$ cat src/rtl/ip_rx_cr_pkg.sv
// rtl/ip_rx_cr_pkg.sv - shared types and constants for the RX credit-return scheduler
package ip_rx_cr_pkg;

    typedef enum logic [1:0] {
        IDLE  = 2'd0,
        ACCUM = 2'd1,
        ISSUE = 2'd2
    } pd_state_t;

    localparam int PH      = 0;
    localparam int PD      = 1;
    localparam int NPH     = 2;
    localparam int NPD     = 3;
    localparam int N_TYPES = 4;

endpackage

$ cat src/rtl/ip_rx_cr_acc.sv
// rtl/ip_rx_cr_acc.sv - saturating pending-credit counter with sticky overflow
module ip_rx_cr_acc
    import ip_rx_cr_pkg::*;
#(
    parameter int CNT_W = 12,
    parameter int ADD_W = 2
) (
    input  logic             clk,
    input  logic             rstn,
    input  logic [ADD_W-1:0] add,
    input  logic [ADD_W-1:0] sub,
    output logic [CNT_W-1:0] cnt,
    output logic [CNT_W-1:0] cnt_next,
    output logic             ovf
);

    // Wide enough that the raw add never wraps before the clamp test.
    localparam int SUM_W = ((CNT_W > ADD_W) ? CNT_W : ADD_W) + 1;

    logic [SUM_W-1:0] sum;
    logic [SUM_W-1:0] max_v;
    logic             sat;

    assign max_v = SUM_W'({CNT_W{1'b1}});

    // Adds and the issued amount apply together; sub never exceeds cnt.
    always_comb begin
        sum      = SUM_W'(cnt) + SUM_W'(add) - SUM_W'(sub);
        sat      = 1'b0;
        cnt_next = sum[CNT_W-1:0];
        if (sum > max_v) begin
            sat      = 1'b1;
            cnt_next = {CNT_W{1'b1}};
        end
    end

    // Counter register; overflow is sticky until reset.
    always_ff @(posedge clk or negedge rstn) begin
        if (!rstn) begin
            cnt <= '0;
            ovf <= 1'b0;
        end else begin
            cnt <= cnt_next;
            if (sat) begin
                ovf <= 1'b1;
            end
        end
    end

endmodule

$ cat src/rtl/ip_rx_cr_sched.sv
// rtl/ip_rx_cr_sched.sv - merges two requesters' credit releases and returns them to the core
module ip_rx_cr_sched
    import ip_rx_cr_pkg::*;
#(
    parameter int CNT_W     = 12,
    parameter int PD_BURST  = 8,
    parameter int FLUSH_CYC = 16
) (
    input  logic       clk,
    input  logic       rstn,
    input  logic       r0_ph,
    input  logic       r0_nph,
    input  logic       r0_npd,
    input  logic       r0_pd,
    input  logic [7:0] r0_pd_num,
    input  logic       r1_ph,
    input  logic       r1_nph,
    input  logic       r1_npd,
    input  logic       r1_pd,
    input  logic [7:0] r1_pd_num,
    input  logic       cr_en,
    output logic       ph_cr,
    output logic       nph_cr,
    output logic       npd_cr,
    output logic       pd_cr,
    output logic [7:0] pd_num,
    output logic       overflow,
    output logic       pend_empty
);

    localparam int TMR_W = $clog2(FLUSH_CYC + 1);

    logic [CNT_W-1:0]   ph_cnt, nph_cnt, npd_cnt, pd_cnt;
    logic [CNT_W-1:0]   ph_next, nph_next, npd_next, pd_next;
    logic [N_TYPES-1:0] ovf;
    logic               ph_iss, nph_iss, npd_iss;
    logic [7:0]         pd_iss;
    logic [8:0]         pd_add;
    pd_state_t          state, state_next;
    logic [TMR_W-1:0]   timer, timer_next;

    assign ph_iss  = cr_en && (ph_cnt != '0);
    assign nph_iss = cr_en && (nph_cnt != '0);
    assign npd_iss = cr_en && (npd_cnt != '0);
    assign pd_add  = {1'b0, (r0_pd ? r0_pd_num : 8'd0)} + {1'b0, (r1_pd ? r1_pd_num : 8'd0)};

    ip_rx_cr_acc #(.CNT_W(CNT_W), .ADD_W(2)) u_ph (
        .clk(clk), .rstn(rstn), .add({1'b0, r0_ph} + {1'b0, r1_ph}), .sub({1'b0, ph_iss}),
        .cnt(ph_cnt), .cnt_next(ph_next), .ovf(ovf[PH])
    );
    ip_rx_cr_acc #(.CNT_W(CNT_W), .ADD_W(2)) u_nph (
        .clk(clk), .rstn(rstn), .add({1'b0, r0_nph} + {1'b0, r1_nph}), .sub({1'b0, nph_iss}),
        .cnt(nph_cnt), .cnt_next(nph_next), .ovf(ovf[NPH])
    );
    ip_rx_cr_acc #(.CNT_W(CNT_W), .ADD_W(2)) u_npd (
        .clk(clk), .rstn(rstn), .add({1'b0, r0_npd} + {1'b0, r1_npd}), .sub({1'b0, npd_iss}),
        .cnt(npd_cnt), .cnt_next(npd_next), .ovf(ovf[NPD])
    );
    ip_rx_cr_acc #(.CNT_W(CNT_W), .ADD_W(9)) u_pd (
        .clk(clk), .rstn(rstn), .add(pd_add), .sub({1'b0, pd_iss}),
        .cnt(pd_cnt), .cnt_next(pd_next), .ovf(ovf[PD])
    );

    assign overflow = |ovf;

    // Posted-data burst size: up to PD_BURST credits, only while issuing and enabled.
    always_comb begin
        pd_iss = 8'd0;
        if (state == ISSUE && cr_en) begin
            pd_iss = (int'(pd_cnt) >= PD_BURST) ? 8'(PD_BURST) : 8'(pd_cnt);
        end
    end

    // Posted-data FSM next state, decided from the post-update pending count.
    always_comb begin
        state_next = state;
        timer_next = timer;
        case (state)
            IDLE: begin
                if (int'(pd_next) >= PD_BURST) begin
                    state_next = ISSUE;
                end else if (pd_next != '0) begin
                    state_next = ACCUM;
                    timer_next = '0;
                end
            end
            ACCUM: begin
                // The flush timeout only releases the batch while returns are enabled.
                if (int'(pd_next) >= PD_BURST || (int'(timer) == FLUSH_CYC - 1 && cr_en)) begin
                    state_next = ISSUE;
                end else if (int'(timer) < FLUSH_CYC - 1) begin
                    timer_next = timer + TMR_W'(1);
                end
            end
            ISSUE: begin
                if (cr_en) begin
                    if (pd_next == '0) begin
                        state_next = IDLE;
                    end else if (int'(pd_next) >= PD_BURST) begin
                        state_next = ISSUE;
                    end else begin
                        state_next = ACCUM;
                        timer_next = '0;
                    end
                end
            end
            default: state_next = IDLE;
        endcase
    end

    // FSM, timer and registered return pulses.
    always_ff @(posedge clk or negedge rstn) begin
        if (!rstn) begin
            state      <= IDLE;
            timer      <= '0;
            ph_cr      <= 1'b0;
            nph_cr     <= 1'b0;
            npd_cr     <= 1'b0;
            pd_cr      <= 1'b0;
            pd_num     <= 8'd0;
            pend_empty <= 1'b1;
        end else begin
            state      <= state_next;
            timer      <= timer_next;
            ph_cr      <= ph_iss;
            nph_cr     <= nph_iss;
            npd_cr     <= npd_iss;
            pd_cr      <= (pd_iss != 8'd0);
            pd_num     <= pd_iss;
            pend_empty <= (ph_next == '0) && (nph_next == '0) && (npd_next == '0) && (pd_next == '0);
        end
    end

endmodule

$ cat config.mk
export PLATFORM = asap7
export DESIGN_NAME = ip_rx_cr_sched
export DESIGN_NICKNAME = d
export VERILOG_FILES = /design/src/rtl/ip_rx_cr_pkg.sv /design/src/rtl/ip_rx_cr_acc.sv /design/src/rtl/ip_rx_cr_sched.sv
export SDC_FILE = /design/constraint.sdc
export NUM_CORES = 1
export LEC_CHECK = 0
export BUFFER_PORTS_ARGS = -buffer_cell BUFx2_ASAP7_75t_R
export CAP_MARGIN = 40
export CORE_MARGIN = 1.2
export CORE_UTILIZATION = 55
export CORNER = BC
export CTS_BUF_LIST = BUFx8_ASAP7_75t_R
export DETAILED_ROUTE_END_ITERATION = 7
export PLACE_DENSITY = 0.78
export SLEW_MARGIN = 20
export SYNTH_ARGS = -nofsm -noshare
export SYNTH_HDL_FRONTEND = slang
export SYNTH_SLANG_ARGS = --single-unit
export TNS_END_PERCENT = 20
$ cat constraint.sdc
# times in ps, capacitances in fF
create_clock -name clk -period 635 [get_ports clk]
set_input_delay 127 -clock clk [delete_from_list [all_inputs] [get_ports clk]]
set_output_delay 127 -clock clk [all_outputs]
set_load 0.5 [all_outputs]
==> reports/metrics.csv, run 1 <==
stage,metric,value,unit
critical_path,startpoint_type,input port,
synthesis,yosysWarnings,1,
cts,cts_sinks,68,
drt,drcViolationCount,0,
critical_path,critical_path_required,661,ps
power,clkPwrFrac,0.102,
worst_hold_path,holdPathEnd,u_npd.ovf$_DFFE_PN0N_,
floorplanning,die-area,213,um^2
cts,htree_levels,3,
power,p_per_area,15700,nW/um^2
timing,setup_ws,22.9,ps
layout,final_cells,829,
timing,relSlewSlack,0.521,
layout,drive_gt1_frac,0.296,
global_routing,grt_max_degree,44,
placed_design,port_buffers,36,
timing,whs,37.5,ps
power,power.internal,0.824,mW
floorplanning,coreArea,144,um^2
global_routing,grt_pass1_wl,2450,um
cts,hold_buffers,0,
synthesis,synthArstFlopShare,1.00,
layout,most-common-layout-cells,"INVx1, NAND2x1, DFFASRHQNx1, TIEHIx1, XNOR2x2",
floorplanning,rows,44,
floorplanning,die_h,14.6,um
cts,clockBufferDepth,2,
drt,routed_via_density,6.96,
timing,hold_viol,0,
global_routing,grt_usage,0.0873,
flow_run,cap_violations,0,
synthesis,ys_seq_area_frac,0.315,
cts,cts_tree,done,
power,leakage,53.3,nW
power,combinationalPowerShare,0.636,
layout,n_antenna_cell,0,
power,switching_share,0.430,
layout,finalNetCount,782,
cts,root_buffer,BUFx8,
cts,numCtsBuffers,9,
floorplanning,die_width,14.6,um
timing,worst_slew_pin_slew,153,ps
layout,syn2layout_area_growth,12.3,%
power,p_seq_frac,0.262,
placed_design,pre_cts_slack,-17.7,ps
timing,period_share,0.964,
cts,clk_transition_reported_paths,12,ps
layout,final_common_cell,INVx1,
drt,drt-total-wl,1490,um
timing,report.final.slew_viol_count,0,
drt,m3_length,819,um
floorplanning,initial_core_util,0.566,
drt,wl_m4,117,um
synthesis,synth_ff_type,DFFASRHQNx1,
power,switching_power,0.620,mW
placed_design,placed_cells,813,
drt,drtAntennaViolNets,0,
power,vdd_drop_max,4.00,mV
cts,cts_setup_buffers,0,
placed_design,dp_hpwl,1200,um
critical_path,r2r_cells,19,
cts,cts_resized,0,
worst_hold_path,holdPathStages,1,
critical_path,timing.rr.end,timer[3]$_DFFE_PN0P_,
timing,setup_viol,0,
drt,first_pass_iters,4,
layout,utilization,0.636,
drt,routedWlPerCell,1.79,um
floorplanning,ios,41,
synthesis,synthTopCellsByArea,"DFFASRHQNx1, XNOR2x2, NAND2x1",
critical_path,worst_setup_path_end_kind,register,
synthesis,yosys.area.top_type_share,0.315,
synthesis,netlist_area,81.8,um^2
worst_hold_path,hold_path_class,register to register,
critical_path,path_class,input port to register,
critical_path,crit_arrival,638,ps
timing,fin_crit,612,ps
placed_design,gp_congestion,0.552,
timing,fmax,1630,MHz
global_routing,grt_pass1_vias,5427,
synthesis,syn_avg_cell_area,0.130,um^2
synthesis,ys_seq_elements,68,
drt,drtIter0Drc,141,
critical_path,reg2reg_from,u_pd.cnt[9]$_DFF_PN0_,
critical_path,r2r_slack,38,ps
synthesis,netlist_instances,630,
status,status,"finished, final reports clean",
drt,vias,5767,
timing,setup_tns,0,ps
worst_hold_path,min_from,u_npd.ovf$_DFFE_PN0N_,
timing,fin_worst_skew,2.24,ps
drt,m2Wirelength,515,um
synthesis,synthDistinctLibCells,42,
synthesis,synth_top_cell_by_area,DFFASRHQNx1,
layout,nFillCells,767,
cts,clkLatencyLatePin,41,ps
critical_path,cp_max_fo,4,
global_routing,gr-total-overflow,0,
timing,grt_setup_unrepaired,false,
[synth_stat cells, types with 2 or more instances]
library cell,instances
INVx1,89
NAND2x1,77
DFFASRHQNx1,68
XNOR2x2,43
AND2x2,31
AO21x1,30
OR3x1,27
AND3x1,26
BUFx2,24
AND4x1,23
NOR2x1,23
FAx1,19
OA21x2,18
OR4x1,17
XOR2x2,16
AND5x1,12
OR2x2,11
OA211x2,10
OAI21x1,8
AOI21x1,6
NAND3x1,5
OR5x1,5
AO221x1,4
AO31x2,4
BUFx3,4
AO22x1,3
AO32x1,3
NOR3x1,3
OA22x2,3
AOI211x1,2
BUFx6f,2
INVx2,2
MAJx2,2
OR4x2,2
[metrics by stage]
stage          cell area [um^2]  total power [mW]
2_1_floorplan              84.9              1.20
3_3_place_gp               89.2              1.28
3_5_place_dp               89.5              1.30
4_1_cts                    91.9              1.44
5_1_grt                    91.9              1.49
6_report                   91.9              1.44
[cell type report]
type,count,area [um^2],share of cell area
Clock buffer,11,1.92,0.0210
Multi-Input combinational cell,438,49.4,0.538
Sequential cell,68,25.8,0.281
Timing Repair Buffer,56,4.61,0.0502
Tie cell,72,3.15,0.0343
Clock inverter,5,0.408,0.00444
Tap cell,88,2.57,0.0279
Inverter,91,4.02,0.0438
[sequential cells by signal (all words and copies together) (netlist names), 2 cells and up]
signal,cells
state,2
u_ph.cnt,12
u_nph.cnt,12
pd_num,4
u_npd.cnt,12
timer,5
u_pd.cnt,12
[per-layer routing]
layer  part of all wire  GRT usage  vias to the layer above
M1                    -          -                     2209
M2                 0.35      0.181                     3210
M3                 0.55      0.197                      312
M4                0.079     0.0188                       36
M5                0.024     0.0237                        0
M6                    0          0                        0
M7                    0          0                        -
[critical path, stage by stage]
cell and delay (ps):
BUFx2 12, INVx2 6, OR3x1 24, INVx1 11
AND3x2 25, FAx1 44, FAx1 53, INVx1 13
NAND2x1 12, FAx1 35, FAx1 33, MAJx2 26
AO21x1 18, OA211x2 32, OA22x2 19, OR5x1 31
INVx2 8, AND4x1 32, OA211x2 27, AND5x1 30
OA22x2 17
[how the worst max path moves through the flow]
stage / from / to / cells past startpoint / slack (ps)
2_1_floorplan: cr_en / timer[3]$_DFFE_PN0P_ / 21 / 2
3_3_place_gp: cr_en / timer[3]$_DFFE_PN0P_ / 21 / -3
3_5_place_dp: cr_en / timer[3]$_DFFE_PN0P_ / 21 / -18
4_1_cts: cr_en / timer[3]$_DFFE_PN0P_ / 21 / 23
5_1_grt: cr_en / timer[3]$_DFFE_PN0P_ / 21 / 10
6_report: cr_en / timer[3]$_DFFE_PN0P_ / 21 / 23
[cells by family after synthesis]
group / Yosys count / share of synthesized area
xor gates and xnor gates: 59 / 0.116
other: 2 / 0.00107
and+or+nand+nor: 263 / 0.303
buffers and inverters: 122 / 0.0797
AOI/OAI and AO/OA: 95 / 0.135
adders and majority gates: 21 / 0.0506
DFF: 68 / 0.315
[power groups by stage]
stage | Clock [mW] | Combinational, mW | Sequential, mW
global route | 0.153 | 0.956 | 0.386
CTS | 0.148 | 0.917 | 0.378
detailed placement | 0 | 0.916 | 0.381
global placement | 0 | 0.901 | 0.379
finish | 0.147 | 0.918 | 0.379
floorplan | 0 | 0.882 | 0.318
(Power assumes the default switching activity.)
==> inputs of run 2 (changes only) <==
--- a/config.mk
+++ b/config.mk
@@ -8,11 +8,10 @@
 export BUFFER_PORTS_ARGS = -buffer_cell BUFx2_ASAP7_75t_R
 export CAP_MARGIN = 40
 export CORE_MARGIN = 1.2
-export CORE_UTILIZATION = 55
+export CORE_UTILIZATION = 35
 export CORNER = BC
 export CTS_BUF_LIST = BUFx8_ASAP7_75t_R
 export DETAILED_ROUTE_END_ITERATION = 7
-export PLACE_DENSITY = 0.78
 export SLEW_MARGIN = 20
 export SYNTH_ARGS = -nofsm -noshare
 export SYNTH_HDL_FRONTEND = slang
==> run 2 against run 1 <==
- combinational power rose by 0.7%
- final area increased by 0.62%
- wire length rose by 4.6%
- total power increased by 0.13%
- fmax increased by 2.7%
- via count decreased by 1.8%
- clock-buffer cell count decreased by 2
- critical endpoint is now timer[0]$_DFFE_PN0P_
- non-clock buffer count grew 3
- sequential cell count unchanged
- critical path type unchanged
- core utilization fell by 23 points
- setup slack gained 16 ps
- first-iteration DRC count did not move
- largest cell class unchanged
==> reports/metrics.csv, run 2 (same netlist as run 1, synthesis figures left out) <==
stage,metric,value,unit,change
drt,routedWlPerCell,1.82,um,+1.3%
power,combinationalPowerShare,0.639,,+0.003
drt,wl_m4,97,um,-17%
timing,grt_setup_unrepaired,false,,
timing,fin_crit,596,ps,-16.1 ps
cts,clockBufferDepth,2,,unchanged
critical_path,critical_path_required,662,ps,about the same
drt,routed_via_density,6.61,,-4.9%
power,switching_share,0.432,,+0.00288
critical_path,cp.buffers_inverters,7,,+2
placed_design,gp_congestion,0.541,,-2.1%
power,switching_power,0.625,mW,+0.81%
timing,hold_viol,0,,unchanged
cts,numCtsBuffers,9,,unchanged
flow_run,cap_violations,0,,unchanged
critical_path,crit_cells,23,,+9.5%
timing,fmax,1680,MHz,+2.7%
layout,drive_gt1_frac,0.298,,+0.00284
critical_path,r2r_slack,48,ps,+10 ps
layout,n_antenna_cell,0,,unchanged
cts,cts_setup_buffers,0,,unchanged
timing,setup_ws,38.9,ps,+16.1 ps
global_routing,gr-total-overflow,0,,unchanged
critical_path,critPathTopFamily,adder cells,,
critical_path,worst_setup_path_end_kind,register,,
power,leakage,53.1,nW,-0.38%
drt,drtIter0Drc,141,,unchanged
timing,fin_worst_skew,2.89,ps,+0.649 ps
placed_design,dp_hpwl,1230,um,+2.3%
global_routing,grt_pass1_vias,5278,,-2.7%
layout,syn2layout_area_growth,13.0,%,
cts,clk_transition_reported_paths,13,ps,about the same
drt,m2Wirelength,589,um,+14%
drt,first_pass_iters,4,,unchanged
timing,whs,37.0,ps,-0.473 ps
critical_path,startpoint_type,input port,,
layout,stdcell_area,92.4,um^2,+0.62%
placed_design,placed_cells,840,,+3.3%
placed_design,placed_area,90.3,um^2,+0.81%
critical_path,path_cells,"BUFx2, INVx2, OR3x1, INVx1, AND3x2, FAx1, FAx1, INVx1, NAND2x1, FAx1, FAx1, MAJx2, AO21x1, OA211x2, OA22x2, OR5x1, INVx2, AND4x1, BUFx3, BUFx3, AND2x2, AND3x1, AO21x1",,
worst_hold_path,hold_path_class,register to register,,
layout,final_common_cell,INVx1,,
critical_path,crit_arrival,623,ps,-15 ps
drt,drcViolationCount,0,,unchanged
power,clkPwrFrac,0.097,,-0.005
layout,final_cells,856,,+3.3%
drt,drt-total-wl,1560,um,+4.6%
power,power.internal,0.821,mW,-0.37%
power,total_power,1.45,mW,+0.13%
power,p_per_area,15600,nW/um^2,-0.48%
floorplanning,initial_core_util,0.355,,-0.211
floorplanning,ios,41,,unchanged
timing,worst_slew_pin_slew,153,ps,-0.317 ps
layout,finalNetCount,785,,+0.38%
drt,drtAntennaViolNets,0,,unchanged
critical_path,cp_max_fo,4,,unchanged
layout,most-common-layout-cells,"INVx1, NAND2x1, DFFASRHQNx1, TIEHIx1, XNOR2x2",,
global_routing,grt_usage,0.0609,,-0.0264
critical_path,max_stage_delay,50,ps,-3 ps
power,vdd_drop_max,3.74,mV,-6.4%
timing,report.final.slew_viol_count,0,,unchanged
cts,clkLatencyLatePin,42,ps,about the same
timing,period_share,0.939,,-0.0253
cts,cts_sinks,68,,unchanged
cts,root_buffer,BUFx8,,
cts,cts_resized,0,,unchanged
power,p_seq_frac,0.263,,about the same
critical_path,slowest_stage,FAx1,,
timing,relSlewSlack,0.522,,+0.000992
global_routing,grt_max_degree,39,,-11%
critical_path,crit_top_cell,FAx1,,
floorplanning,coreArea,230,um^2,+60%
drt,vias,5662,,-1.8%
global_routing,grt_pass1_wl,2540,um,+3.3%
timing,setup_viol,0,,unchanged
worst_hold_path,holdPathStages,1,,unchanged
cts,hold_buffers,0,,unchanged
critical_path,r2r_cells,20,,+1
critical_path,path_class,input port to register,,
cts,htree_levels,3,,unchanged
floorplanning,die-area,313,um^2,+47%
cts,cts_tree,done,,
floorplanning,die_width,17.7,um,+21%
floorplanning,rows,56,,+27%
drt,m3_length,821,um,+0.24%
placed_design,pre_cts_slack,-5.65,ps,+12.1 ps
floorplanning,die_h,17.7,um,+21%
status,status,"finished, final reports clean",,
placed_design,port_buffers,36,,unchanged
==> run 2: final cells by class <==
class                      count  area, um^2
clock buffer                   9        1.57
timing repair buffer          59        4.64
fill                        1193         138
tap                          112        3.27
multi-input combinational    438        49.4
sequential                    68        25.8
tie                           72        3.15
inverter                      91        4.02
clock inverter                 7       0.598
==> run 2: per-layer routing <==
layer	part of all wire	track usage	vias up
M7	0	0	-
M6	0.00064	0	0
M5	0.030	0.0205	5
M4	0.062	0.0110	45
M3	0.53	0.130	229
M2	0.38	0.133	3169
M1	-	-	2214
==> run 2: final timing paths <==
path,start,endpoint
worst max-delay path,cr_en,timer[0]$_DFFE_PN0P_
worst max register to register,u_pd.cnt[8]$_DFF_PN0_,timer[3]$_DFFE_PN0P_
max in group asynchronous,rstn,pend_empty$_DFF_PN1_
min in group asynchronous,rstn,u_ph.cnt[0]$_DFF_PN0_
worst min-delay path,u_ph.ovf$_DFFE_PN0N_,u_ph.ovf$_DFFE_PN0N_
worst min register to register,u_ph.ovf$_DFFE_PN0N_,u_ph.ovf$_DFFE_PN0N_
==> run 2: power groups by stage <==
stage	Clock [mW]	Sequential, mW	Combinational [mW]
floorplan	0	0.318	0.882
detailed placement	0	0.384	0.926
finish	0.141	0.381	0.924
global route	0.148	0.389	0.970
global placement	0	0.384	0.922
CTS	0.142	0.381	0.928
==> run 2: metrics by stage <==
step                setup TNS, ps   util
floorplan                       0      -
global placement                0  0.392
detailed placement          -17.2  0.392
CTS                             0  0.401
global route                    0  0.401
finish                          0  0.401
==> inputs of run 3 (changes only) <==
--- a/config.mk
+++ b/config.mk
@@ -7,7 +7,6 @@
 export LEC_CHECK = 0
 export BUFFER_PORTS_ARGS = -buffer_cell BUFx2_ASAP7_75t_R
 export CAP_MARGIN = 40
-export CORE_MARGIN = 1.2
 export CORE_UTILIZATION = 35
 export CORNER = BC
 export CTS_BUF_LIST = BUFx8_ASAP7_75t_R
==> run 3 against run 2 <==
- sequential cell count is the same
- largest power group unchanged
- critical endpoint is now timer[2]$_DFFE_PN0P_
- setup slack lost 3.5 ps
- die area shrank 4.5%
- critical path type unchanged
==> reports/metrics.csv, run 3 (same netlist as run 1, synthesis figures left out) <==
stage,metric,value,unit,change
worst_hold_path,hold_path_class,register to register,,
power,switching_power,0.623,mW,-0.28%
layout,drive_gt1_frac,0.291,,-0.00763
critical_path,critical_path_required,662,ps,about the same
placed_design,gp_congestion,0.565,,+4.5%
timing,grt_setup_unrepaired,false,,
cts,clockBufferDepth,2,,unchanged
drt,first_pass_iters,3,,-1
power,p_per_area,15500,nW/um^2,-1.0%
power,clkPwrFrac,0.104,,+0.007
drt,vias,5643,,-0.34%
floorplanning,die_h,17.3,um,-2.3%
drt,drcViolationCount,0,,unchanged
cts,cts_tree,done,,
timing,fmax,1670,MHz,-0.59%
power,power.internal,0.805,mW,-1.9%
drt,top_layer_used,M5,,
drt,routedWlPerCell,1.81,um,-0.42%
timing,report.final.slew_viol_count,0,,unchanged
drt,drt-total-wl,1530,um,-1.4%
floorplanning,coreArea,230,um^2,unchanged
timing,fin_worst_skew,3.30,ps,+0.413 ps
global_routing,grt_max_degree,42,,+7.7%
drt,routed_via_density,6.65,,+0.60%
floorplanning,rows,56,,unchanged
critical_path,cp_max_fo,6,,+2
drt,m2Wirelength,592,um,+0.51%
timing,relSlewSlack,0.516,,-0.00586
cts,cts_sinks,68,,unchanged
cts,cts_resized,0,,unchanged
flow_run,cap_violations,0,,unchanged
timing,fin_crit,600,ps,+3.53 ps
timing,hold_viol,0,,unchanged
power,switching_share,0.436,,+0.00397
placed_design,port_buffers,36,,unchanged
placed_design,placed_cells,832,,-0.95%
layout,utilization,0.401,,-0.000570
timing,period_share,0.944,,+0.00556
timing,setup_tns,0,ps,unchanged
drt,m3_length,815,um,-0.73%
layout,final_cells,848,,-0.93%
critical_path,crit_arrival,627,ps,+4 ps
global_routing,gr-total-overflow,0,,unchanged
cts,htree_levels,3,,unchanged
timing,setup_viol,0,,unchanged
layout,final_common_cell,INVx1,,
critical_path,worst_setup_path_end_kind,register,,
global_routing,grt_usage,0.0640,,+0.00311
global_routing,grt_pass1_vias,5264,,-0.27%
placed_design,placed_area,89.6,um^2,-0.71%
critical_path,path_class,input port to register,,
cts,cts_setup_buffers,0,,unchanged
layout,most-common-layout-cells,"INVx1, NAND2x1, DFFASRHQNx1, TIEHIx1, XNOR2x2",,
floorplanning,initial_core_util,0.355,,unchanged
drt,drtIter0Drc,134,,-5.0%
status,status,"finished, final reports clean",,
floorplanning,die-area,299,um^2,-4.5%
cts,root_buffer,BUFx8,,
layout,stdcell_area,92.3,um^2,-0.14%
cts,hold_buffers,0,,unchanged
cts,clk_transition_reported_paths,13,ps,about the same
power,vdd_drop_max,3.07,mV,-18%
drt,wl_m4,80,um,-18%
power,combinationalPowerShare,0.629,,-0.010
power,leakage,52.6,nW,-1.0%
critical_path,startpoint_type,input port,,
global_routing,grt_pass1_wl,2500,um,-1.3%
floorplanning,die_width,17.3,um,-2.3%
cts,numCtsBuffers,9,,unchanged
layout,finalNetCount,777,,-1.0%
placed_design,dp_hpwl,1200,um,-2.2%
layout,syn2layout_area_growth,12.9,%,
floorplanning,ios,41,,unchanged
power,p_seq_frac,0.267,,+0.004
timing,worst_slew_pin_slew,155,ps,+1.87 ps
cts,clkLatencyLatePin,42,ps,about the same
layout,nFillCells,1221,,+2.3%
layout,n_antenna_cell,0,,unchanged
drt,drtAntennaViolNets,0,,unchanged
[run 3: cell count changes in the layout (fill, tap and decap cells not counted)]
cell          change
INVx3             +1
INVx4             -1
INVx2             -2
BUFx6f            +1
BUFx3             -9
CKINVDCx5p33      +2
[run 3: critical path, stage by stage]
cell and delay [ps]:
BUFx2 13, INVx2 6, OR3x1 23, INVx1 11
AND3x2 25, FAx1 43, FAx1 50, INVx1 13
NAND2x1 11, FAx1 31, FAx1 30, MAJx2 25
AO21x1 17, OA211x2 32, OA22x2 19, OR5x1 31
INVx2 9, AND4x1 27, BUFx6f 17, NAND3x1 12
NAND2x1 23, AO221x1 26
[run 3: through the flow]
stage	hold slack (ps)	worst slack, ps	power, mW
after floorplan	35.3	1.85	1.20
after global placement	37.2	-0.872	1.28
after detailed placement	37.1	-8.88	1.29
after CTS	37.5	34.4	1.43
after global routing	38.1	12.9	1.49
final	37.5	35.4	1.43
[run 3: power by group through the flow]
stage                     Combinational [mW]  Clock (mW)  Sequential (mW)
final                                  0.899       0.148            0.381
after global routing                   0.941       0.157            0.389
after CTS                              0.903       0.151            0.381
after detailed placement               0.902           0            0.384
after global placement                 0.899           0            0.385
after floorplan                        0.882           0            0.318
[run 3: path summary, 6_finish.rpt]
path | slack, ps | to | start | cells after the start
worst max-delay path | 35 | timer[2]$_DFFE_PN0P_ | cr_en | 22
worst min-delay path | 38 | u_npd.ovf$_DFFE_PN0N_ | u_npd.ovf$_DFFE_PN0N_ | 1
worst max register to register | 45 | timer[2]$_DFFE_PN0P_ | u_pd.cnt[8]$_DFF_PN0_ | 20
worst min register to register | 38 | u_npd.ovf$_DFFE_PN0N_ | u_npd.ovf$_DFFE_PN0N_ | 1
max in group asynchronous | 416 | pend_empty$_DFF_PN1_ | rstn | 2
min in group asynchronous | 100 | u_ph.cnt[2]$_DFF_PN0_ | rstn | 1
[run 3: layout make-up]
type                            count  area [um^2]  area share
Timing Repair Buffer               51         3.99      0.0433
Multi-Input combinational cell    438         49.4       0.535
Inverter                           91         4.02      0.0436
Clock buffer                        9         1.57      0.0171
Clock inverter                      7         1.11      0.0120
Tie cell                           72         3.15      0.0341
Sequential cell                    68         25.8       0.279
Tap cell                          112         3.27      0.0354
[run 3: per-layer routing]
layer	global-route usage	up-vias
M7	0	-
M6	0	0
M5	0.0202	0
M4	0.0142	42
M3	0.137	190
M2	0.140	3212
M1	-	2199
